===== src/rtl/mem_arbiter_pkg.sv =====
// rtl/mem_arbiter_pkg.sv - shared FSM state and port encodings for the memory arbiter
package mem_arbiter_pkg;

  typedef enum logic [1:0] {
    IDLE = 2'd0,
    RUN  = 2'd1,
    ACK  = 2'd2
  } state_t;

  localparam logic PORT_A = 1'b0;
  localparam logic PORT_B = 1'b1;

endpackage


===== src/rtl/mem_arbiter_rr.sv =====
// rtl/mem_arbiter_rr.sv - combinational two-way round-robin pick
module rr_arbiter2
  import mem_arbiter_pkg::*;
(
  input  logic a_req,
  input  logic b_req,
  input  logic last_grant,
  output logic grant_b,
  output logic grant_valid
);

  assign grant_valid = a_req | b_req;
  // On a tie the port that was not served last wins.
  assign grant_b     = b_req & (~a_req | (last_grant == PORT_A));

endmodule


===== src/rtl/mem_arbiter.sv =====
// rtl/mem_arbiter.sv - shares one single-port memory between fetch (A) and load/store (B)
module mem_arbiter
  import mem_arbiter_pkg::*;
#(
  parameter int ADDR_WIDTH   = 16,
  parameter int DATA_WIDTH   = 16,
  parameter int READ_LATENCY = 1
) (
  input  logic                  clk,
  input  logic                  reset,
  input  logic                  a_req,
  input  logic                  b_req,
  input  logic [ADDR_WIDTH-1:0] a_addr,
  input  logic [ADDR_WIDTH-1:0] b_addr,
  input  logic                  a_we,
  input  logic                  b_we,
  input  logic [DATA_WIDTH-1:0] a_wdata,
  input  logic [DATA_WIDTH-1:0] b_wdata,
  output logic                  a_ack,
  output logic                  b_ack,
  output logic [DATA_WIDTH-1:0] a_rdata,
  output logic [DATA_WIDTH-1:0] b_rdata,
  output logic [ADDR_WIDTH-1:0] mem_address,
  output logic                  mem_enable,
  output logic                  mem_load,
  output logic                  mem_output_en,
  output logic [DATA_WIDTH-1:0] mem_data_in,
  input  logic [DATA_WIDTH-1:0] mem_data_out,
  output logic                  busy
);

  localparam logic [2:0] RL_CNT = 3'(READ_LATENCY);

  state_t state, state_next;
  logic   grant_b, grant_valid;
  logic   grantee, last_grant, lat_we;
  logic   [2:0] cnt;

  logic                  sel_we;
  logic [ADDR_WIDTH-1:0] sel_addr;
  logic [DATA_WIDTH-1:0] sel_wdata;

  rr_arbiter2 u_rr (
    .a_req       (a_req),
    .b_req       (b_req),
    .last_grant  (last_grant),
    .grant_b     (grant_b),
    .grant_valid (grant_valid)
  );

  assign sel_we    = grant_b ? b_we    : a_we;
  assign sel_addr  = grant_b ? b_addr  : a_addr;
  assign sel_wdata = grant_b ? b_wdata : a_wdata;
  assign busy      = (state != IDLE);

  // Strobes and acks decode straight from the state register so reset kills them at once.
  always_comb begin
    state_next    = state;
    mem_enable    = 1'b0;
    mem_load      = 1'b0;
    mem_output_en = 1'b0;
    a_ack         = 1'b0;
    b_ack         = 1'b0;
    case (state)
      IDLE: if (grant_valid) state_next = RUN;
      RUN: begin
        mem_enable    = 1'b1;
        mem_load      = lat_we;
        mem_output_en = ~lat_we;
        if (cnt == 3'd1) state_next = ACK;
      end
      ACK: begin
        a_ack      = (grantee == PORT_A);
        b_ack      = (grantee == PORT_B);
        state_next = IDLE;
      end
      default: state_next = IDLE;
    endcase
  end

  always_ff @(posedge clk or posedge reset) begin
    if (reset) begin
      state       <= IDLE;
      grantee     <= PORT_A;
      last_grant  <= PORT_B;
      lat_we      <= 1'b0;
      cnt         <= 3'd0;
      mem_address <= '0;
      mem_data_in <= '0;
      a_rdata     <= '0;
      b_rdata     <= '0;
    end else begin
      state <= state_next;
      case (state)
        IDLE: if (grant_valid) begin
          grantee     <= grant_b;
          lat_we      <= sel_we;
          mem_address <= sel_addr;
          mem_data_in <= sel_wdata;
          cnt         <= sel_we ? 3'd1 : RL_CNT;
        end
        RUN: begin
          cnt <= cnt - 3'd1;
          if (cnt == 3'd1) begin
            mem_address <= '0;
            mem_data_in <= '0;
            if (!lat_we) begin
              if (grantee == PORT_B) b_rdata <= mem_data_out;
              else                   a_rdata <= mem_data_out;
            end
          end
        end
        ACK: last_grant <= grantee;
        default: ;
      endcase
    end
  end

endmodule


===== config.mk =====
export PLATFORM = ihp-sg13g2
export DESIGN_NAME = mem_arbiter
export DESIGN_NICKNAME = d
export VERILOG_FILES = /design/src/rtl/mem_arbiter_pkg.sv /design/src/rtl/mem_arbiter_rr.sv /design/src/rtl/mem_arbiter.sv
export SDC_FILE = /design/constraint.sdc
export NUM_CORES = 1
export LEC_CHECK = 0
export BUFFER_PORTS_ARGS = -buffer_cell sg13g2_buf_2
export CAP_MARGIN = 20
export CORE_ASPECT_RATIO = 0.5
export CORE_UTILIZATION = 46
export DETAILED_ROUTE_END_ITERATION = 10
export PLACE_DENSITY_LB_ADDON = 0.12
export SYNTH_ARGS = -nofsm -noshare
export SYNTH_HDL_FRONTEND = slang
export SYNTH_SLANG_ARGS = --single-unit

===== constraint.sdc =====
create_clock -name clk -period 2.3 [get_ports clk]
set_input_delay 0.46 -clock clk [delete_from_list [all_inputs] [get_ports clk]]
set_output_delay 0.46 -clock clk [all_outputs]
set_load 0.005 [all_outputs]

# == After elaboration in Yosys (flattened, before gate mapping) ==
# Index checks and enable logic that the tools add are counted.
# totals
output_inout_bits,70
reg_bits,72
# classes
bitwise,7
reduce_logical,9
add_sub_neg,1
n_eq_ne,5
n_mux,18
# ops
cell,count
$mux W16,5
$pmux W16 S2,2
$reduce_and A4 Y1,2
$mux W1,6
$pmux W3 S2,1
$reduce_and A2 Y1,3
$mux W2,2
$ne A2 B2 Y1 const B,2
$not A1 Y1,4
$pmux W2 S2,1
$reduce_bool A2 Y1,2
$eq A3 B1 Y1 const B,1
$mux W3,1
$reduce_and A3 Y1,1
$sub A3 B1 Y3 const B,1
$eq A2 B1 Y1 const B,1
$eq A2 B2 Y1 const B,1
$logic_not A2 Y1,1
$or A1 B1 Y1,2
$and A1 B1 Y1,1

# == Depth between registers and ports, before layout ==
# Gate-level depths: netlist of the first run.
# logic_depth
ltp_word,6
depth_mapped,6
depth_no_buf,5

# == Cells and area by module ==
# From an unflattened synthesis of the first run, not the netlist that was laid out.
# unflattened
cells_unflattened,297
area_unflattened_um2,6198.0
# by_module_without_submodules
mod,cells_per_inst,seq_area_each_um2,area_per_inst_um2,n_inst
mem_arbiter,294,3527.2,6174.4,1
rr_arbiter2,3,0.0,23.6,1

# == Worst setup path after synthesis of the first run ==
# OpenSTA, ideal clock, no wires.
# synth_path
path_type,input -> register
startpoint,input a_req
endpoint,register mem_address[0]
t_required_ns,2.178
setup_time_ns,0.122
t_arrival_ns,1.234
path_buffers,2
stages,6
setup_slack_ns,0.945
path_cell_list,inv_1 o21ai_1 buf_1 buf_1 mux2_1 mux2_1
# synth_between
elab_chain_cells,6
# synth_rtl
element,line_no,rtl
from (decl),mem_arbiter.sv:11,"input logic a_req,"
$not A1 Y1,mem_arbiter_rr.sv:14,assign grant_b = b_req & (~a_req | (last_grant == PORT_A));
$or A1 B1 Y1,mem_arbiter_rr.sv:14,
$and A1 B1 Y1,mem_arbiter_rr.sv:14,
$mux W16,mem_arbiter.sv:52,assign sel_addr = grant_b ? b_addr : a_addr;
$mux W16,mem_arbiter.sv:95,IDLE: if (grant_valid) begin
$pmux W16 S2,mem_arbiter.sv:94,case (state)
to (signal assigned),mem_arbiter.sv:98,mem_address <= sel_addr;
to (decl),mem_arbiter.sv:23,"output logic [ADDR_WIDTH-1:0] mem_address,"
# Several ways; a longest one is shown, not always the timed one. The select of a mux whose other input is x is not followed.
# A chain may end at the register's enable or synchronous reset.

# == Worst setup path after layout of the first run ==
# layout_path
startpoint,register state[1]
endpoint,register b_rdata[5]
# layout_between
elab_chain_cells,2
# layout_rtl
element,line_no,rtl
from (decl),mem_arbiter.sv:34,"state_t state, state_next;"
from (signal assigned),mem_arbiter.sv:93,state <= state_next;
$eq A2 B1 Y1,mem_arbiter.sv:94,
$reduce_and A4 Y1 (no source line),n/a,
to (signal assigned),mem_arbiter.sv:108,if (grantee == PORT_B) b_rdata <= mem_data_out;
to (decl),mem_arbiter.sv:22,"output logic [DATA_WIDTH-1:0] b_rdata,"
# No other way between the ends.

==> flow_summary.html, run 1 <==
<table>
<tr><th>Metric</th><th>Value</th></tr>
<tr><th colspan="2">Yosys</th></tr>
<tr><td>Leading cell types by total area after synthesis</td><td>dfrbpq_1 59%, mux2_1 30%, nor2b_1 5.1%</td></tr>
<tr><td>Gate Count Post-Synth</td><td>250</td></tr>
<tr><td>Primary flip-flop cell chosen by synthesis mapping</td><td>dfrbpq_1</td></tr>
<tr><td>Combined area of all synthesized cells</td><td>6010 um2</td></tr>
<tr><td>Sequential share of the synthesized area</td><td>0.586</td></tr>
<tr><td>Leading area contributor after synthesis</td><td>dfrbpq_1</td></tr>
<tr><td>Most repeated cell in the gate-level netlist after synthesis</td><td>mux2_1</td></tr>
<tr><td>FF+latch count, synth</td><td>72</td></tr>
<tr><td>Commonest cells in the synthesized netlist</td><td>98 x mux2_1, 72 x dfrbpq_1, 34 x nor2b_1, 12 x buf_1, 8 x nor2_1</td></tr>
<tr><td>Synthesized netlist net count</td><td>336</td></tr>
<tr><td>Warnings, synthesis</td><td>1</td></tr>
<tr><td>Syn avg cell area</td><td>24.1 um2</td></tr>
<tr><td>Fraction of post-synthesis cell area in the top cell type by area</td><td>0.586</td></tr>
<tr><td>Number of distinct library cells after synthesis</td><td>20</td></tr>
<tr><th colspan="2">Power</th></tr>
<tr><td>Cell area power density</td><td>707 nW/um2</td></tr>
<tr><td>Part of the total power dissipated in combinational logic</td><td>0.280</td></tr>
<tr><td>Internal Pwr Total</td><td>0.00465 W</td></tr>
<tr><td>Leakage Power</td><td>347 nW</td></tr>
<tr><td>Overall power</td><td>0.00590 W</td></tr>
<tr><td>Share of total power in sequential cells</td><td>0.470</td></tr>
<tr><td>VDD IR-drop max</td><td>5.69 mV</td></tr>
<tr><td>Switching power of the nets</td><td>0.00125 W</td></tr>
<tr><td>Net switching fraction of the power</td><td>0.212</td></tr>
<tr><td>Portion of total power attributed to the clock network</td><td>0.250</td></tr>
<tr><th colspan="2">Global route</th></tr>
<tr><td>Metal2 Resource Use GR</td><td>0.187</td></tr>
<tr><td>Global route total overflow</td><td>0</td></tr>
<tr><td>Number of antenna violations at the first check in global routing</td><td>0</td></tr>
<tr><td>Fraction of Metal4 tracks used by global routing</td><td>0.000782</td></tr>
<tr><td>GR peak layer</td><td>Metal2</td></tr>
<tr><td>Vias in the first global route</td><td>2770</td></tr>
<tr><td>Pin count of the biggest net entering global routing</td><td>17</td></tr>
<tr><td>Gr usage total</td><td>0.0749</td></tr>
<tr><td>Metal3 layer usage reported by global route</td><td>0.119</td></tr>
<tr><td>Global-route wire length before repair</td><td>19.2 mm</td></tr>
<tr><th colspan="2">Timing</th></tr>
<tr><td>Final Hold Vio Count</td><td>0</td></tr>
<tr><td>Fin crit period</td><td>1.57 ns</td></tr>
<tr><td>Setup ws final</td><td>0.731 ns</td></tr>
<tr><td>Slew Limit Fails</td><td>0</td></tr>
<tr><td>Achievable frequency</td><td>0.637 GHz</td></tr>
<tr><td>Setup Skew</td><td>0.00768 ns</td></tr>
<tr><td>Worst Tran Pin Value</td><td>0.349 ns</td></tr>
<tr><td>Number of max-fanout violations in the final report</td><td>1</td></tr>
<tr><td>Worst slew margin relative to its limit</td><td>0.861</td></tr>
<tr><td>Final total negative setup slack</td><td>0 ns</td></tr>
<tr><td>Endpoints failing setup</td><td>0</td></tr>
<tr><td>RSZ-0062 raised after global routing</td><td>false</td></tr>
<tr><td>Final worst path period share</td><td>0.682</td></tr>
<tr><th colspan="2">Hold path</th></tr>
<tr><td>Number of cells on the worst hold path</td><td>1</td></tr>
<tr><td>Hold Startpoint</td><td>b_rdata[13]</td></tr>
<tr><td>Endpoint of the worst hold path</td><td>b_rdata[13]</td></tr>
<tr><td>Worst hold-check path type</td><td>reg -&gt; reg</td></tr>
<tr><th colspan="2">Worst setup path</th></tr>
<tr><td>Arrival time reported for the critical path endpoint</td><td>1.74 ns</td></tr>
<tr><td>Critical-path maximum fanout</td><td>7</td></tr>
<tr><td>Startpoint kind of the worst setup timing path</td><td>flop</td></tr>
<tr><td>Register-to-register setup slack</td><td>0.73 ns</td></tr>
<tr><td>Crit path capture type</td><td>flop</td></tr>
<tr><td>Critical Setup Path Class</td><td>reg -&gt; reg</td></tr>
<tr><td>Origin of the critical flop-to-flop path</td><td>state[1]</td></tr>
<tr><td>Endpoint required time on the critical path</td><td>2.47 ns</td></tr>
<tr><td>Worst flop-to-flop path endpoint</td><td>b_rdata[5]</td></tr>
<tr><td>Path depth of the worst reg2reg path</td><td>5</td></tr>
<tr><th colspan="2">Finish</th></tr>
<tr><td>Final layout net count</td><td>528</td></tr>
<tr><td>Share of layout cells above drive strength 1</td><td>0.397</td></tr>
<tr><td>Final Non-Filler Cells</td><td>448</td></tr>
<tr><td>Area of the multi-input gates</td><td>2360 um2</td></tr>
<tr><td>Footprint of the flip-flops and latches</td><td>3530 um2</td></tr>
<tr><td>Number of antenna cells inserted</td><td>0</td></tr>
<tr><td>Area Growth Syn to Fin</td><td>38.7%</td></tr>
<tr><td>Filler cell count in the final layout</td><td>627</td></tr>
<tr><td>Final Core Density</td><td>0.652</td></tr>
<tr><th colspan="2">Clock network</th></tr>
<tr><td>TritonCTS clock tree</td><td>done</td></tr>
<tr><td># H-tree levels</td><td>4</td></tr>
<tr><td>CTS-repair resized insts</td><td>0</td></tr>
<tr><td>Clock buffer count from CTS</td><td>17</td></tr>
<tr><td>Number of buffers inserted by hold repair at cts</td><td>0</td></tr>
<tr><td>Number of buffers inserted to repair setup after CTS</td><td>0</td></tr>
<tr><td>Buffer cell driving the clock tree root</td><td>buf_8</td></tr>
<tr><td>Clock Path Buffers</td><td>2</td></tr>
<tr><td>Clock-pin slew of the registers on the worst-case setup and hold paths</td><td>0.03 ns</td></tr>
<tr><td>Clock latency at the later pin of the worst-skew pair</td><td>0.29 ns</td></tr>
<tr><td>Total number of clock tree sinks</td><td>72</td></tr>
<tr><th colspan="2">Placement</th></tr>
<tr><td>Placement Setup Slack</td><td>0.690 ns</td></tr>
<tr><td>Port-buffer cells</td><td>155</td></tr>
<tr><td>Number of placed cells counting well taps</td><td>423</td></tr>
<tr><td>Final weighted congestion of routability-driven global placement</td><td>0.553</td></tr>
<tr><td>Placed wire-length estimate</td><td>10.4 mm</td></tr>
<tr><th colspan="2">Routing</th></tr>
<tr><td>Final routed DRC violation total</td><td>0</td></tr>
<tr><td>Via count</td><td>2397</td></tr>
<tr><td>DRT iter0 DRCs</td><td>59</td></tr>
<tr><td>Vias per inst</td><td>5.35</td></tr>
<tr><td>Detailed-router iteration count before antenna repair</td><td>4</td></tr>
<tr><td>Overall routed net length</td><td>12.7 mm</td></tr>
<tr><td>Count of antenna-violating nets left after detailed routing</td><td>0</td></tr>
<tr><td>Per-cell routed wire length</td><td>28.4 um</td></tr>
<tr><th colspan="2">Floorplanning</th></tr>
<tr><td>Count of standard-cell rows</td><td>21</td></tr>
<tr><td>Ports placed on the boundary</td><td>156</td></tr>
<tr><td>Area of the die</td><td>22800 um2</td></tr>
<tr><td>Die W</td><td>197 um</td></tr>
<tr><td>Die Y-Extent</td><td>116 um</td></tr>
<tr><td>Initial Util</td><td>0.470</td></tr>
<tr><td>Taps Inserted</td><td>0</td></tr>
<tr><td>Area of the core region</td><td>12800 um2</td></tr>
<tr><th colspan="2">Outcome</th></tr>
<tr><td>Violations in the final reports</td><td>fanout limit</td></tr>
<tr><td>Outcome</td><td>finished, violations left</td></tr>
<tr><th colspan="2">Run</th></tr>
<tr><td>Max-cap violations</td><td>0</td></tr>
</table>
-- how the worst max path moves through the flow --
stage / slack (ns) / from / to
finish: 0.73 / state[1] / b_rdata[5]
global placement: 0.76 / a_req / mem_address[14]
detailed placement: 0.69 / a_req / mem_address[14]
global route: 0.58 / state[0] / b_rdata[2]
CTS: 0.73 / state[1] / b_rdata[5]
floorplan: 0.38 / reset / a_rdata[0]
-- through the flow --
step / cell area (um2) / hold WS, ns
detailed placement: 7550 / 0.309
finish: 8340 / 0.315
floorplan: 6010 / 0.283
global placement: 7550 / 0.301
CTS: 8340 / 0.318
global route: 8340 / 0.320
-- power by group through the flow --
stage / clock [W] / sequential (W) / combinational [W]
2_1_floorplan: 0 / 0.00276 / 0.000967
3_3_place_gp: 0 / 0.00277 / 0.00164
3_5_place_dp: 0 / 0.00279 / 0.00168
4_1_cts: 0.00150 / 0.00278 / 0.00168
5_1_grt: 0.00155 / 0.00283 / 0.00181
6_report: 0.00147 / 0.00277 / 0.00165
-- routing by layer --
metal / wire length (um) / vias to the layer above
Metal3: 5560 / 37
Metal5: 0 / -
Metal2: 6960 / 1051
Metal4: 192 / 0
Metal1: - / 1309
-- sequential cells by signal, summed over array words and instances, names as in the netlist --
name	count
a_rdata	16
b_rdata	16
mem_address	16
mem_data_in	16
cnt	3
state	2
grantee	1
last_grant	1
lat_we	1
-- critical path, stage by stage, from the launching register on --
cell	delay (ns)
dfrbpq_1	0.19
nand2b_1	0.19
nor4_2	0.30
nand3b_1	0.39
buf_2	0.22
mux2_1	0.16
-- layout by cell type, fill, tap and decap left out, drive strengths merged --
cell,netlist,routed
buf,14,204
mux2,98,98
dfrbpq,72,72
nor2b,34,34
inv,4,12
nor2,8,8
o21ai,4,4
or2,2,2
and2,2,2
nand2b,2,2
nand3b,2,2
nor3,2,2
nand2,2,2
nor4,1,1
or3,1,1
a21oi,1,1
xnor2,1,1
-- cell families after synthesis --
logic type,synth area share
XOR/XNOR,0.00241
multiplexers,0.296
AO/OA/AOI/OAI,0.00754
buffers and inverters,0.0220
AND/OR/NAND/NOR,0.0860
flip-flops,0.586
-- layout make-up --
class,count,area share
inverters,4,0.00261
flip-flops and latches,72,0.423
multi-input cells,160,0.282
repair buffers,187,0.197
clock inverters,8,0.00522
clock buffers,17,0.0898
Note: power is estimated with default switching activity, not from simulation.
==> inputs of run 2 (changes only) <==
Clock period 2.3 ns to 1.55 ns, I/O delays scaled along.
==> flow_summary.html, run 2 (synthesis gave the netlist of run 1 again) <==
<table>
<tr><th>Metric</th><th>Value</th></tr>
<tr><th colspan="2">Timing</th></tr>
<tr><td>Worst slew margin relative to its limit</td><td>0.888</td></tr>
<tr><td>Achievable frequency</td><td>0.754 GHz</td></tr>
<tr><td>Setup ws final</td><td>0.223 ns</td></tr>
<tr><td>Fin crit period</td><td>1.33 ns</td></tr>
<tr><td>Endpoints failing setup</td><td>0</td></tr>
<tr><td>Final total negative setup slack</td><td>0 ns</td></tr>
<tr><td>Final worst path period share</td><td>0.856</td></tr>
<tr><td>Slew Limit Fails</td><td>0</td></tr>
<tr><td>Worst Tran Pin Value</td><td>0.280 ns</td></tr>
<tr><td>Final Hold Vio Count</td><td>0</td></tr>
<tr><td>Number of max-fanout violations in the final report</td><td>1</td></tr>
<tr><td>RSZ-0062 raised after global routing</td><td>false</td></tr>
<tr><td>Setup Skew</td><td>0.00614 ns</td></tr>
<tr><th colspan="2">Routing</th></tr>
<tr><td>Per-cell routed wire length</td><td>28.9 um</td></tr>
<tr><td>DRT iter0 DRCs</td><td>103</td></tr>
<tr><td>Overall routed net length</td><td>13.0 mm</td></tr>
<tr><td>Vias per inst</td><td>5.29</td></tr>
<tr><td>Final routed DRC violation total</td><td>0</td></tr>
<tr><td>Detailed-router iteration count before antenna repair</td><td>4</td></tr>
<tr><td>Count of antenna-violating nets left after detailed routing</td><td>0</td></tr>
<tr><td>Via count</td><td>2388</td></tr>
<tr><th colspan="2">Power</th></tr>
<tr><td>Internal Pwr Total</td><td>0.00691 W</td></tr>
<tr><td>Net switching fraction of the power</td><td>0.215</td></tr>
<tr><td>Part of the total power dissipated in combinational logic</td><td>0.283</td></tr>
<tr><td>Share of total power in sequential cells</td><td>0.469</td></tr>
<tr><td>Portion of total power attributed to the clock network</td><td>0.248</td></tr>
<tr><td>Leakage Power</td><td>350 nW</td></tr>
<tr><td>VDD IR-drop max</td><td>7.76 mV</td></tr>
<tr><td>Cell area power density</td><td>1050 nW/um2</td></tr>
<tr><td>Switching power of the nets</td><td>0.00189 W</td></tr>
<tr><th colspan="2">Worst setup path</th></tr>
<tr><td>Endpoint required time on the critical path</td><td>1.72 ns</td></tr>
<tr><td>Top delay family on crit path</td><td>simple AND/OR/NAND/NOR gates</td></tr>
<tr><td>Register-to-register setup slack</td><td>0.22 ns</td></tr>
<tr><td>Origin of the critical flop-to-flop path</td><td>state[1]</td></tr>
<tr><td>Crit path capture type</td><td>flop</td></tr>
<tr><td>Critical-path maximum fanout</td><td>8</td></tr>
<tr><td>CP cell instances</td><td>nand2b_1, nor4_2, buf_1, nand2_2, buf_2, mux2_1</td></tr>
<tr><td>Arrival time reported for the critical path endpoint</td><td>1.50 ns</td></tr>
<tr><td>Buffering stage count on the worst path with inverters included</td><td>2</td></tr>
<tr><td>CP max stage delay</td><td>0.19 ns</td></tr>
<tr><td>Critical Path Stages</td><td>6</td></tr>
<tr><td>Path depth of the worst reg2reg path</td><td>6</td></tr>
<tr><td>Startpoint kind of the worst setup timing path</td><td>flop</td></tr>
<tr><td>Critical Setup Path Class</td><td>reg -&gt; reg</td></tr>
<tr><td>Worst setup path startpoint</td><td>state[1]</td></tr>
<tr><td>Slowest stage cell, crit path</td><td>dfrbpq_1</td></tr>
<tr><td>Worst flop-to-flop path endpoint</td><td>a_rdata[3]</td></tr>
<tr><th colspan="2">Floorplanning</th></tr>
<tr><td>Area of the core region</td><td>12800 um2</td></tr>
<tr><td>Ports placed on the boundary</td><td>156</td></tr>
<tr><td>Count of standard-cell rows</td><td>21</td></tr>
<tr><td>Die W</td><td>197 um</td></tr>
<tr><td>Initial Util</td><td>0.470</td></tr>
<tr><td>Die Y-Extent</td><td>116 um</td></tr>
<tr><td>Area of the die</td><td>22800 um2</td></tr>
<tr><td>Taps Inserted</td><td>0</td></tr>
<tr><th colspan="2">Finish</th></tr>
<tr><td>Area Growth Syn to Fin</td><td>39.5%</td></tr>
<tr><td>Share of layout cells above drive strength 1</td><td>0.415</td></tr>
<tr><td>Final layout net count</td><td>531</td></tr>
<tr><td>Most common cell after layout, fill and taps aside</td><td>buf_2</td></tr>
<tr><td>Number of antenna cells inserted</td><td>0</td></tr>
<tr><td>Commonest cells after routing, fill and taps aside</td><td>165 x buf_2, 98 x mux2_1, 72 x dfrbpq_1</td></tr>
<tr><th colspan="2">Global route</th></tr>
<tr><td>Global-route wire length before repair</td><td>19.8 mm</td></tr>
<tr><td>Number of antenna violations at the first check in global routing</td><td>0</td></tr>
<tr><td>Gr usage total</td><td>0.0769</td></tr>
<tr><td>Pin count of the biggest net entering global routing</td><td>17</td></tr>
<tr><td>Vias in the first global route</td><td>2778</td></tr>
<tr><td>Global route total overflow</td><td>0</td></tr>
<tr><th colspan="2">Hold path</th></tr>
<tr><td>Number of cells on the worst hold path</td><td>2</td></tr>
<tr><td>Worst hold-check path type</td><td>in -&gt; reg</td></tr>
<tr><td>Hold Startpoint</td><td>mem_data_out[10]</td></tr>
<tr><td>Endpoint of the worst hold path</td><td>a_rdata[10]</td></tr>
<tr><th colspan="2">Placement</th></tr>
<tr><td>Placement Setup Slack</td><td>0.242 ns</td></tr>
<tr><td>Port-buffer cells</td><td>155</td></tr>
<tr><td>Final weighted congestion of routability-driven global placement</td><td>0.541</td></tr>
<tr><td>Placed wire-length estimate</td><td>10.6 mm</td></tr>
<tr><th colspan="2">Run</th></tr>
<tr><td>Max-cap violations</td><td>0</td></tr>
<tr><th colspan="2">Clock network</th></tr>
<tr><td>Total number of clock tree sinks</td><td>72</td></tr>
<tr><td>TritonCTS clock tree</td><td>done</td></tr>
<tr><td>Clock Path Buffers</td><td>2</td></tr>
<tr><td>Buffer cell driving the clock tree root</td><td>buf_8</td></tr>
<tr><td>Number of buffers inserted by hold repair at cts</td><td>0</td></tr>
<tr><td>CTS-repair resized insts</td><td>0</td></tr>
<tr><td>Clock buffer count from CTS</td><td>17</td></tr>
<tr><td>Clock latency at the later pin of the worst-skew pair</td><td>0.29 ns</td></tr>
<tr><td># H-tree levels</td><td>4</td></tr>
<tr><td>Clock-pin slew of the registers on the worst-case setup and hold paths</td><td>0.03 ns</td></tr>
<tr><td>Number of buffers inserted to repair setup after CTS</td><td>0</td></tr>
<tr><th colspan="2">Outcome</th></tr>
<tr><td>Violations in the final reports</td><td>fanout limit</td></tr>
<tr><td>Outcome</td><td>finished, violations left</td></tr>
</table>
-- run 2: cell type report --
cell class / instances / area, um2
Clock buffer: 17 / 749
Clock inverter: 8 / 43.5
Fill cell: 600 / 4410
Inverter: 4 / 23.6
Multi-Input combinational cell: 160 / 2360
Sequential cell: 72 / 3530
Timing Repair Buffer: 190 / 1690
-- run 2: layer usage --
metal	track usage	share of wire	routed length, um	up-vias
Metal5	0	0	0	-
Metal3	0.120	0.44	5670	6
Metal2	0.196	0.56	7340	1061
Metal1	-	-	-	1321
Metal4	0	0.0015	20	0
-- run 2: power by group through the flow --
stage	sequential, W	clock, W	combinational, W
2_1_floorplan	0.00409	0	0.00143
3_3_place_gp	0.00412	0	0.00245
3_5_place_dp	0.00414	0	0.00253
4_1_cts	0.00414	0.00222	0.00253
5_1_grt	0.00421	0.00230	0.00271
6_report	0.00413	0.00218	0.00249
-- run 2: worst max path at each step --
stage	endpoint	slack, ns
after global placement	mem_data_in[9]	0.31
after CTS	b_rdata[10]	0.22
after global routing	b_rdata[10]	0.14
after detailed placement	a_rdata[3]	0.24
final	a_rdata[3]	0.22
after floorplan	mem_address[0]	0.34
-- run 2: per-stage QoR --
step | instance area, um2 | cells | hold WS (ns) | power, W | utilization
2_1_floorplan | 6020 | 250 | 0.283 | 0.00552 | -
3_3_place_gp | 7600 | 426 | 0.303 | 0.00657 | 0.594
3_5_place_dp | 7600 | 426 | 0.309 | 0.00667 | 0.594
4_1_cts | 8390 | 451 | 0.197 | 0.00889 | 0.655
5_1_grt | 8390 | 451 | 0.199 | 0.00923 | 0.655
6_report | 8390 | 451 | 0.219 | 0.00880 | 0.655
